File: src/rtl/alarm_pkg.sv
// alarm_pkg: shared state encodings and keypad constants for the alarm subsystem
package alarm_pkg;
    typedef enum logic [1:0] {
        OFF       = 2'd0,
        ARMED     = 2'd1,
        TRIGGERED = 2'd2,
        ALARM_ON  = 2'd3
    } sec_state_t;

    typedef enum logic [2:0] {
        IDLE     = 3'd0,
        SOUNDING = 3'd1,
        ENTRY    = 3'd2,
        LOCKOUT  = 3'd3,
        CLEARING = 3'd4
    } resp_state_t;

    localparam logic [3:0] KEY_CLEAR = 4'hF;
endpackage

File: src/rtl/alarm_responder_code_entry.sv
// code_entry: keypad digit buffer with inter-key timeout and 4-digit code compare
module code_entry
    import alarm_pkg::*;
#(
    parameter logic [15:0] CODE          = 16'h1234,
    parameter int          ENTRY_TIMEOUT = 32
) (
    input  logic       clk,
    input  logic       rst,
    input  logic       load,
    input  logic       active,
    input  logic       key_valid,
    input  logic [3:0] key_data,
    output logic       match,
    output logic       mismatch,
    output logic       abandon
);
    localparam int TW = $clog2(ENTRY_TIMEOUT + 1);
    logic [11:0]   digits;
    logic [1:0]    digit_cnt;
    logic [TW-1:0] timer;
    logic          key, clear_key, last, expired;

    always_comb begin
        key       = active && key_valid;
        clear_key = key && key_data == KEY_CLEAR;
        last      = key && !clear_key && digit_cnt == 2'd3;
        expired   = active && !key_valid && timer == TW'(ENTRY_TIMEOUT - 1);
        match     = last && {digits, key_data} == CODE;
        mismatch  = last && {digits, key_data} != CODE;
        abandon   = clear_key || expired;
    end

    always_ff @(posedge clk) begin
        if (rst || (!active && !load) || clear_key || last || expired) begin
            digits    <= '0;
            digit_cnt <= '0;
            timer     <= '0;
        end else if (load || key) begin
            digits    <= {digits[7:0], key_data};
            digit_cnt <= digit_cnt + 2'd1;
            timer     <= '0;
        end else begin
            timer     <= timer + 1'b1;
        end
    end
endmodule

File: src/rtl/alarm_responder.sv
// alarm_responder: siren cadence, keypad disarm, wrong-code lockout beside the alarm FSM
module alarm_responder
    import alarm_pkg::*;
#(
    parameter logic [15:0] CODE          = 16'h1234,
    parameter int          SIREN_ON_CYC  = 8,
    parameter int          SIREN_OFF_CYC = 8,
    parameter int          MAX_TRIES     = 3,
    parameter int          LOCKOUT_CYC   = 64,
    parameter int          ENTRY_TIMEOUT = 32
) (
    input  logic       clk,
    input  logic       rst,
    input  logic       alarm_in,
    input  logic       key_valid,
    input  logic [3:0] key_data,
    output logic       siren,
    output logic       disarm,
    output logic       locked,
    output logic       entry_active,
    output logic [1:0] fail_cnt,
    output logic [2:0] resp_state
);
    localparam int PERIOD = SIREN_ON_CYC + SIREN_OFF_CYC;
    localparam int CW     = $clog2(PERIOD + 1);
    localparam int LW     = $clog2(LOCKOUT_CYC + 1);

    resp_state_t   state, nxt;
    logic [CW-1:0] cad;
    logic [LW-1:0] lock_cnt;
    logic [1:0]    fails, fail_next;
    logic          load, active, match, mismatch, abandon, lock_done, sounding;

    assign load      = state == SOUNDING && alarm_in && key_valid && key_data != KEY_CLEAR;
    assign active    = state == ENTRY && alarm_in;
    assign fail_next = fails + 2'd1;
    assign lock_done = lock_cnt == LW'(LOCKOUT_CYC - 1);
    assign sounding  = state == SOUNDING || state == ENTRY;

    code_entry #(.CODE(CODE), .ENTRY_TIMEOUT(ENTRY_TIMEOUT)) u_entry (
        .clk      (clk),
        .rst      (rst),
        .load     (load),
        .active   (active),
        .key_valid(key_valid),
        .key_data (key_data),
        .match    (match),
        .mismatch (mismatch),
        .abandon  (abandon)
    );

    always_comb begin
        nxt = state;
        unique case (state)
            IDLE:     nxt = alarm_in ? SOUNDING : IDLE;
            SOUNDING: nxt = !alarm_in ? IDLE : load ? ENTRY : SOUNDING;
            ENTRY:    nxt = !alarm_in ? IDLE : match ? CLEARING :
                            mismatch ? (fail_next == 2'(MAX_TRIES) ? LOCKOUT : SOUNDING) :
                            abandon ? SOUNDING : ENTRY;
            LOCKOUT:  nxt = !alarm_in ? IDLE : lock_done ? SOUNDING : LOCKOUT;
            CLEARING: nxt = alarm_in ? CLEARING : IDLE;
            default:  nxt = IDLE;
        endcase
    end

    // cadence runs only while sounding, so every other state re-enters SOUNDING at count 0
    always_ff @(posedge clk) begin
        if (rst) begin
            state    <= IDLE;
            cad      <= '0;
            lock_cnt <= '0;
            fails    <= '0;
        end else begin
            state    <= nxt;
            cad      <= sounding && cad != CW'(PERIOD - 1) ? cad + 1'b1 : '0;
            lock_cnt <= state == LOCKOUT && nxt == LOCKOUT ? lock_cnt + 1'b1 : '0;
            fails    <= nxt == IDLE || match || (state == LOCKOUT && nxt == SOUNDING) ? '0 :
                        mismatch ? fail_next : fails;
        end
    end

    assign siren        = state == LOCKOUT || (sounding && cad < CW'(SIREN_ON_CYC));
    assign disarm       = state == CLEARING;
    assign locked       = state == LOCKOUT;
    assign entry_active = state == ENTRY;
    assign fail_cnt     = fails;
    assign resp_state   = state;
endmodule

File: config.mk
export PLATFORM = asap7
export DESIGN_NAME = alarm_responder
export DESIGN_NICKNAME = d
export VERILOG_FILES = /design/src/rtl/alarm_pkg.sv /design/src/rtl/alarm_responder_code_entry.sv /design/src/rtl/alarm_responder.sv
export SDC_FILE = /design/constraint.sdc
export NUM_CORES = 1
export LEC_CHECK = 0
export BUFFER_PORTS_ARGS = -buffer_cell BUFx3_ASAP7_75t_R
export CAP_MARGIN = 20
export CELL_PAD_IN_SITES_DETAIL_PLACEMENT = 1
export CELL_PAD_IN_SITES_GLOBAL_PLACEMENT = 1
export CORE_ASPECT_RATIO = 0.6
export CORE_MARGIN = 0.75
export CORE_UTILIZATION = 47
export CORNER = BC
export CTS_BUF_LIST = BUFx16f_ASAP7_75t_R
export DETAILED_ROUTE_END_ITERATION = 6
export PLACE_DENSITY = 0.9
export SLEW_MARGIN = 20
export SYNTH_ARGS = -nofsm -noshare
export SYNTH_HDL_FRONTEND = slang
export SYNTH_SLANG_ARGS = --single-unit
File: constraint.sdc
# times in ps, capacitances in fF
create_clock -name clk -period 300 [get_ports clk]
set_input_delay 90 -clock clk [delete_from_list [all_inputs] [get_ports clk]]
set_output_delay 90 -clock clk [all_outputs]
set_load 0.5 [all_outputs]
==> results_dict.tcl, run 1 <==
set metrics [dict create \
    vias 1671 \
    avgSynthCellArea_um2 0.133 \
    post-place-cells 237 \
    cts_buffers 5 \
    rsz0062_at_grt "false" \
    cts_htree_levels 2 \
    postPlaceCellArea_um2 26.8 \
    ant_nets 0 \
    grtUsageTotal_pct 8.13 \
    clk_latency_ps 32 \
    via_per_inst 6.82 \
    ys_types 28 \
    vdd_drop_max_mv 5.46 \
    num_rows 20 \
    hp-class "reg2reg" \
    synth_largest_area_cell "DFFHQNx1" \
    synth.area.top_cells "DFFHQNx1 (44%), OA211x2 (9.0%), NAND2x1 (7.5%)" \
    tightest_slew_ps 58.4 \
    timing.rr.start "u_entry.timer[0]" \
    finalMaxSlewViolations 0 \
    fin_crit_ps 236 \
    end_kind "flop" \
    grt_remaining_overflow 0 \
    cts_buffer_depth 2 \
    cts-root-buf "BUFx16f" \
    synth.top_cell.area_share_pct 44.0 \
    drc 0 \
    tritoncts_num_sinks 37 \
    r2r.worst_path.cells 5 \
    start_kind "primary input" \
    clockPowerShare_pct 55.9 \
    p_comb_share_pct 4.6 \
    timing.rr.end "u_entry.digits[1]" \
    crit_start "alarm_in" \
    grt_first_pass_wirelength_um 787 \
    final_common_cell "DFFHQNx1" \
    powerDensity_nw_per_um2 16700 \
    drtIter0Drc 32 \
    ctsHoldBuffers 0 \
    switchingPower_uw 97.3 \
    mostFrequentLayoutCells "DFFHQNx1 (37), NAND2x1 (21), AND3x1 (20), INVx1 (19), OA211x2 (19)" \
    seq_power_share_pct 39.5 \
    p_int_uw 384 \
    dp_slack_ps 29.6 \
    crit_fanout 5 \
    hpwl_um 334 \
    tritoncts "built" \
    critical_path_arrival_ps 262 \
    nFillCells 329 \
    synthFlopType "DFFHQNx1" \
    drive_gt1_share_pct 36.1 \
    crit_required_ps 326 \
    cap_violations 0 \
    status "complete, no violations" \
    die_h_um 7.09 \
    grt_max_degree 25 \
    wirelength_um 466 \
    cts-resized-gates 0 \
    dieArea_um2 76.8 \
    finalSetupTns_ps 0 \
    coreArea_um2 50.2 \
    area_delta_synth_final_pct 17.6 \
    port_buffers 16 \
    postCtsSetupBuffers 0 \
    swShare_pct 20.2 \
    p_leak_nw 19.2 \
    setup-violations-final 0 \
    yosysWarnings 1 \
    postSynth.asyncResetShare_pct 0 \
    synth_nets 192 \
    hold_viol 0 \
    seq_area_frac_synth_pct 44.0 \
    first_pass_iters 3 \
    die_w_um 10.8 \
    fin_skew_ps 2.64 \
    crit_type "in2reg" \
    final_cell_count_no_fill 245 \
    path_clk_slew_ps 9 \
    ios 17 \
    post_drt_wl_per_cell_um 1.90 \
    grt_pass1_vias 1680 \
    stdcell_area_um2 28.8 \
    initial_core_util_pct 48.9 \
    num_antenna_cells 0 \
    fin_crit_sh_pct 78.7 \
    fmax_mhz 4240 \
    max_slew_margin_pct 81.7 \
    synth_seq_cells 37 \
    fin_ws_ps 64.0 \
    r2r_slack_ps 74 \
    syn_area_um2 24.5 \
    p_total_uw 481 \
    gp_congestion 0.519 \
    num-nets-final 212 \
    syn_inst 184 \
    crit_end "fail_cnt[1]" \
]
==> metrics by stage <==
step,utilization [%],hold slack (ps)
6_report,57.5,42.0
5_1_grt,57.5,45.0
4_1_cts,57.5,41.9
3_5_place_dp,53.4,41.5
3_3_place_gp,53.4,41.0
2_1_floorplan,-,40.1
==> layout make-up <==
class                      count  area [um^2]  share of cell area [%]
multi-input combinational    122         12.3                    42.7
sequential                    37         10.8                    37.4
clock buffer                   6         1.92                    6.68
timing repair buffer          17         1.55                    5.36
tap                           40         1.17                    4.05
inverter                      21        0.948                    3.29
clock inverter                 2        0.131                   0.455
==> state kept, by name, summed over array words and instances (netlist names) <==
name	cells
cad	5
fail_cnt	2
lock_cnt	7
resp_state	3
u_entry.digit_cnt	2
u_entry.digits	12
u_entry.timer	6
==> worst min-delay path by stage <==
| stage | start | to | slack, ps | depth (start not counted) |
|---|---|---|---|---|
| 3_3_place_gp | cad[4] | cad[4] | 41 | 2 |
| 2_1_floorplan | cad[4] | cad[4] | 40 | 2 |
| 4_1_cts | cad[4] | cad[4] | 42 | 2 |
| 6_report | cad[4] | cad[4] | 42 | 2 |
| 3_5_place_dp | cad[4] | cad[4] | 41 | 2 |
| 5_1_grt | cad[4] | cad[4] | 45 | 2 |
==> worst max-delay path, stage by stage <==
cell and delay [ps]:
BUFx3 15, NAND2x2 7, OR3x2 27, OR5x1 44, OA211x2 27, AO221x1 22
OA211x2 28
==> cells by family (layout without fill, tap and decap cells) <==
logic type	Yosys count	after routing	synth area share, %
buffers and inverters	25	46	5.71
AND/OR/NAND/NOR	79	79	29.2
AO/OA/AOI/OAI	36	36	16.6
XOR/XNOR	6	6	3.93
flip-flops	37	37	44.0
adder cells (fa/ha/maj)	1	1	0.535
==> cell usage after synthesis (all sizes together), types with 2 or more instances <==
cell,number
OR3,8
XNOR2,2
OR4,2
INV,21
OA211,19
NOR2,5
AND4,3
BUF,4
NAND2,22
OAI21,5
OA21,2
OR5,3
DFFHQN,37
AND2,12
AND3,20
XOR2,4
AO21,6
OR2,4
==> power groups by stage <==
stage / clock (mW) / combinational (mW) / sequential (mW)
after floorplan: 0 / 0.0145 / 0.195
after global placement: 0 / 0.0213 / 0.195
after detailed placement: 0 / 0.0218 / 0.195
after CTS: 0.269 / 0.0220 / 0.190
after global routing: 0.275 / 0.0231 / 0.190
final: 0.269 / 0.0220 / 0.190
==> metal layers <==
layer | GRT usage [%] | up-vias | share of wire (%) | wire (um)
M6 | 0 | 0 | 0 | 0
M3 | 16.0 | 57 | 49 | 227
M7 | 0 | - | 0 | 0
M1 | - | 673 | - | -
M2 | 18.8 | 927 | 43 | 202
M4 | 3.37 | 14 | 6.2 | 29
M5 | 1.43 | 0 | 1.5 | 7
(Power assumes the default switching activity.)
==> run 2, diff against run 1 <==
clock period = 245 ps   (was 300 ps; I/O delays follow)
==> run 2 against run 1 <==
Effect of this change:
- hold slack gained 1.2 ps
- combinational power is 30% higher
- clock-buffer cell count unchanged
- cell count is 1.6% higher
- register-to-register slack lost 54 ps
- flip-flop and latch count stayed put
- core utilization increased by 0.70 points
- critical path depth is 2 lower
- clock skew is 0.40 ps lower
- first-iteration DRC count fell by 19%
- clock power is 23% higher
- critical endpoint is now u_entry.digits[3]
- power is 23% higher
==> results_dict.tcl, run 2 (synthesis gave the netlist of run 1 again) <==
set metrics [dict create \
    status "complete, no violations" \
    final_common_cell "DFFHQNx1" \
    cp.buffers_inverters 0 \
    port_buffers 16 \
    crit_required_ps 274 \
    drc 0 \
    cap_violations 0 \
    top_usage_layer "M2" \
    whs_ps 43.2 \
    post-place-cells 241 \
    drtIter0Drc 26 \
    ant_nets 0 \
    top_regs "u_entry.digits (12), lock_cnt (7), u_entry.timer (6)" \
    hpwl_um 352 \
    fin_ws_ps 20.7 \
    p_leak_nw 19.6 \
    min_to "cad[4]" \
    path_cells "OR5x1, OA21x2, OR3x1, OA211x2, OA211x2" \
    initial_core_util_pct 48.9 \
    fin_crit_sh_pct 91.5 \
    crit_type "reg2reg" \
    crit_fanout 18 \
    ctsHoldBuffers 0 \
    dp_slack_ps -6.12 \
    m3_usage_pct 18.3 \
    cts_buffer_depth 2 \
    tritoncts "built" \
    fin_crit_ps 224 \
    mostFrequentLayoutCells "DFFHQNx1 (37), NAND2x1 (21), AND3x1 (20), BUFx3 (20)" \
    critical-path-top-delay-family "compound AO/OA/AOI/OAI gates" \
    tightest_slew_ps 54.3 \
    grt_remaining_overflow 0 \
    vdd_drop_max_mv 7.79 \
    hold_viol 0 \
    cts-resized-gates 0 \
    r2r_slack_ps 21 \
    via_per_inst 6.98 \
    area_delta_synth_final_pct 19.0 \
    grtUsagem2_pct 19.5 \
    crit_path_frequent_cell "OA211x2" \
    nFillCells 341 \
    clk_latency_ps 32 \
    first_pass_iters 3 \
    grt_pass1_vias 1733 \
    grtUsageTotal_pct 8.96 \
    rsz0062_at_grt "false" \
    hp-class "reg2reg" \
    seq_area_um2 10.8 \
    die_w_um 10.8 \
    tritoncts_num_sinks 37 \
    top_register "u_entry.digits" \
    powerDensity_nw_per_um2 20300 \
    grt_first_pass_wirelength_um 841 \
    setup-violations-final 0 \
    max_slew_margin_pct 83.0 \
    crit_slowest_cell "DFFHQNx1" \
    fmax_mhz 4460 \
    num_antenna_cells 0 \
    finalMaxSlewViolations 0 \
    dieArea_um2 76.8 \
    fin_util_pct 58.2 \
    postCtsSetupBuffers 0 \
    multi_input_area_um2 12.3 \
    ios 17 \
    path_clk_slew_ps 8 \
    wirelength_um 510 \
    gp_congestion 0.525 \
    vias 1738 \
    p_total_uw 592 \
    cts-root-buf "BUFx16f" \
    num-nets-final 216 \
    timing.rr.end "u_entry.digits[3]" \
    end_kind "flop" \
    drive_gt1_share_pct 37.3 \
    r2r.worst_path.cells 5 \
    die_h_um 7.09 \
    start_kind "flop" \
    final_cell_count_no_fill 249 \
    cts_buffers 5 \
    fin_skew_ps 2.24 \
    grt_max_degree 25 \
    m4_usage_pct 3.43 \
    critical_path_arrival_ps 253 \
    coreArea_um2 50.2 \
    hold_depth 2 \
    num_rows 20 \
    timing.rr.start "u_entry.timer[1]" \
    post_drt_wl_per_cell_um 2.05 \
    cts_htree_levels 2 \
    hp-start "cad[4]" \
    max_stage_delay_ps 45 \
    largest_reg_flops 12 \
]
-- run 2: cell types whose count changed in the layout (fill, tap and decap cells not counted), sizes merged --
| cell | before | now |
|---|---|---|
| BUF | 23 | 27 |
-- run 2: layer usage --
| metal | wire (um) | part of all wire [%] |
|---|---|---|
| M2 | 198 | 39 |
| M3 | 252 | 49 |
| M4 | 46 | 9.0 |
| M5 | 12 | 2.4 |
| M6 | 0 | 0 |
| M7 | 0 | 0 |
-- run 2: how the worst max path moves through the flow --
stage	from	to	slack, ps	depth (start not counted)
6_report	u_entry.timer[1]	u_entry.digits[3]	21	5
5_1_grt	u_entry.timer[1]	u_entry.digits[3]	12	5
4_1_cts	u_entry.timer[1]	u_entry.digits[2]	24	5
3_5_place_dp	key_data[1]	fail_cnt[1]	-6	7
3_3_place_gp	key_data[1]	fail_cnt[1]	-3	7
2_1_floorplan	key_data[3]	u_entry.digits[4]	11	7
-- run 2: area by class of cell --
class | instances | area share [%]
multi-input combinational | 122 | 42.2
sequential | 37 | 37.0
clock buffer | 6 | 6.60
inverter | 21 | 3.25
timing repair buffer | 21 | 6.50
tap | 40 | 4.00
clock inverter | 2 | 0.450
-- run 2: metrics by stage --
stage	area [um^2]	TNS, ps
after global placement	27.1	-5.35
after CTS	29.2	0
final	29.2	0
after detailed placement	27.1	-10.4
after floorplan	24.5	0
after global routing	29.2	0
-- run 2: worst register-to-register path, stage by stage (launching register included) --
cell	delay, ps
DFFHQNx1	45
OR5x1	42
OA21x2	24
OR3x1	24
OA211x2	41
OA211x2	45
-- run 2: power breakdown --
| part | internal (mW) | switching [mW] |
|---|---|---|
| clock | 0.226 | 0.105 |
| sequential | 0.231 | 0.00175 |
| combinational | 0.0141 | 0.0146 |
==> run 3, diff against run 2 <==
CORE_UTILIZATION = 49   (was 47)
CTS_BUF_LIST = BUFx4_ASAP7_75t_R   (was BUFx16f_ASAP7_75t_R)
PLACE_DENSITY = 0.93   (was 0.9)
clock period = 230 ps   (was 245 ps; I/O delays follow)
==> run 3 against run 2 <==
Effect of this change:
- clock-buffer cell count grew 2
- final area shrank 1.3%
- flip-flop and latch count is the same
- combinational power grew 14%
- via count grew 2.8%
- hold slack lost 6.5 ps
- critical endpoint is now disarm
- largest power group is now registers
==> results_dict.tcl, run 3 (synthesis gave the netlist of run 1 again) <==
set metrics [dict create \
    p_total_uw 438 \
    via_per_inst 6.93 \
    ant_nets 0 \
    num-nets-final 225 \
    tritoncts_num_sinks 37 \
    postCtsSetupBuffers 0 \
    grtUsageTotal_pct 8.58 \
    fin_ws_ps 3.65 \
    hp-class "in2reg" \
    largest_reg_flops 12 \
    critical_path_arrival_ps 157 \
    crit_path_frequent_cell "BUFx3" \
    area_delta_synth_final_pct 17.4 \
    cts-root-buf "BUFx4" \
    rsz0062_at_grt "false" \
    drive_gt1_share_pct 39.9 \
    path_clk_slew_ps 16 \
    cts_buffer_depth 2 \
    grt_first_pass_wirelength_um 807 \
    cts-resized-gates 0 \
    tightest_slew_ps 39.3 \
    max_stage_delay_ps 45 \
    path_cells "BUFx3, INVx1, AND3x1, BUFx3" \
    crit_slowest_cell "DFFHQNx1" \
    fin_crit_ps 226 \
    wirelength_um 497 \
    gp_congestion 0.546 \
    hold_viol 0 \
    vias 1787 \
    critical-path-top-delay-family "buffers and inverters" \
    fin_crit_sh_pct 98.4 \
    max_slew_margin_pct 87.7 \
    fin_skew_ps 2.11 \
    port_buffers 16 \
    clk_latency_ps 41 \
    fmax_mhz 4420 \
    status "complete, no violations" \
    num_antenna_cells 0 \
    crit_type "reg2out" \
    powerDensity_nw_per_um2 15200 \
    grt_remaining_overflow 0 \
    die_w_um 10.6 \
    die_h_um 6.98 \
    drtIter0Drc 47 \
    grt_max_degree 17 \
    final_common_cell "DFFHQNx1" \
    drc 0 \
    cts_htree_levels 2 \
    finalMaxSlewViolations 0 \
    dieArea_um2 74.2 \
    start_kind "flop" \
    nFillCells 344 \
    fin_util_pct 58.8 \
    ios 17 \
    top_register "u_entry.digits" \
    top_regs "u_entry.digits (12), lock_cnt (7), u_entry.timer (6)" \
    hpwl_um 360 \
    cap_violations 0 \
    vdd_drop_max_mv 4.45 \
    cp.buffers_inverters 3 \
    ctsHoldBuffers 0 \
    tritoncts "built" \
    end_kind "output port" \
    seq_area_um2 10.8 \
    crit_required_ps 161 \
    grt_pass1_vias 1752 \
    first_pass_iters 4 \
    num_rows 20 \
    setup-violations-final 0 \
    multi_input_area_um2 12.3 \
    initial_core_util_pct 50.0 \
    coreArea_um2 49.0 \
    cts_buffers 5 \
    post_drt_wl_per_cell_um 1.93 \
    p_leak_nw 19.4 \
    crit_fanout 5 \
    dp_slack_ps -19.9 \
    mostFrequentLayoutCells "DFFHQNx1 (37), BUFx3 (28), NAND2x1 (21), AND3x1 (20)" \
]
run 3: report_power, final:
group	switching [mW]	internal (mW)	total, mW
Combinational	0.0159	0.0169	0.0328
Sequential	0.00181	0.244	0.245
Clock	0.0772	0.0827	0.160
run 3: final timing paths:
kind | from | endpoint | slack (ps) | depth (start not counted)
max | resp_state[2] | disarm | 4 | 4
max reg2reg | u_entry.digits[3] | fail_cnt[0] | 13 | 7
min | rst | resp_state[0] | 37 | 2
min reg2reg | cad[4] | cad[4] | 43 | 2
run 3: per-stage QoR:
step	std cells	instance area (um^2)	hold slack [ps]	TNS (ps)
2_1_floorplan	184	24.5	40.1	0
3_3_place_gp	248	27.8	41.0	-49.6
3_5_place_dp	248	27.8	41.7	-110
4_1_cts	256	28.6	36.9	0
5_1_grt	258	28.8	35.4	0
6_report	258	28.8	36.7	0
run 3: per-layer routing:
metal	share of wire [%]	vias to the layer above	wire [um]	GRT usage, %
M7	0	-	0	0
M6	0	0	0	0
M5	3.0	0	15	2.57
M4	7.2	17	36	2.49
M3	49	88	243	17.0
M2	41	983	202	19.7
M1	-	699	-	-
run 3: cell type report:
class | count | share of cell area (%)
clock buffers | 8 | 2.84
repair buffers | 30 | 9.52
well taps | 40 | 4.05
flip-flops and latches | 37 | 37.5
multi-input cells | 122 | 42.8
inverters | 21 | 3.29
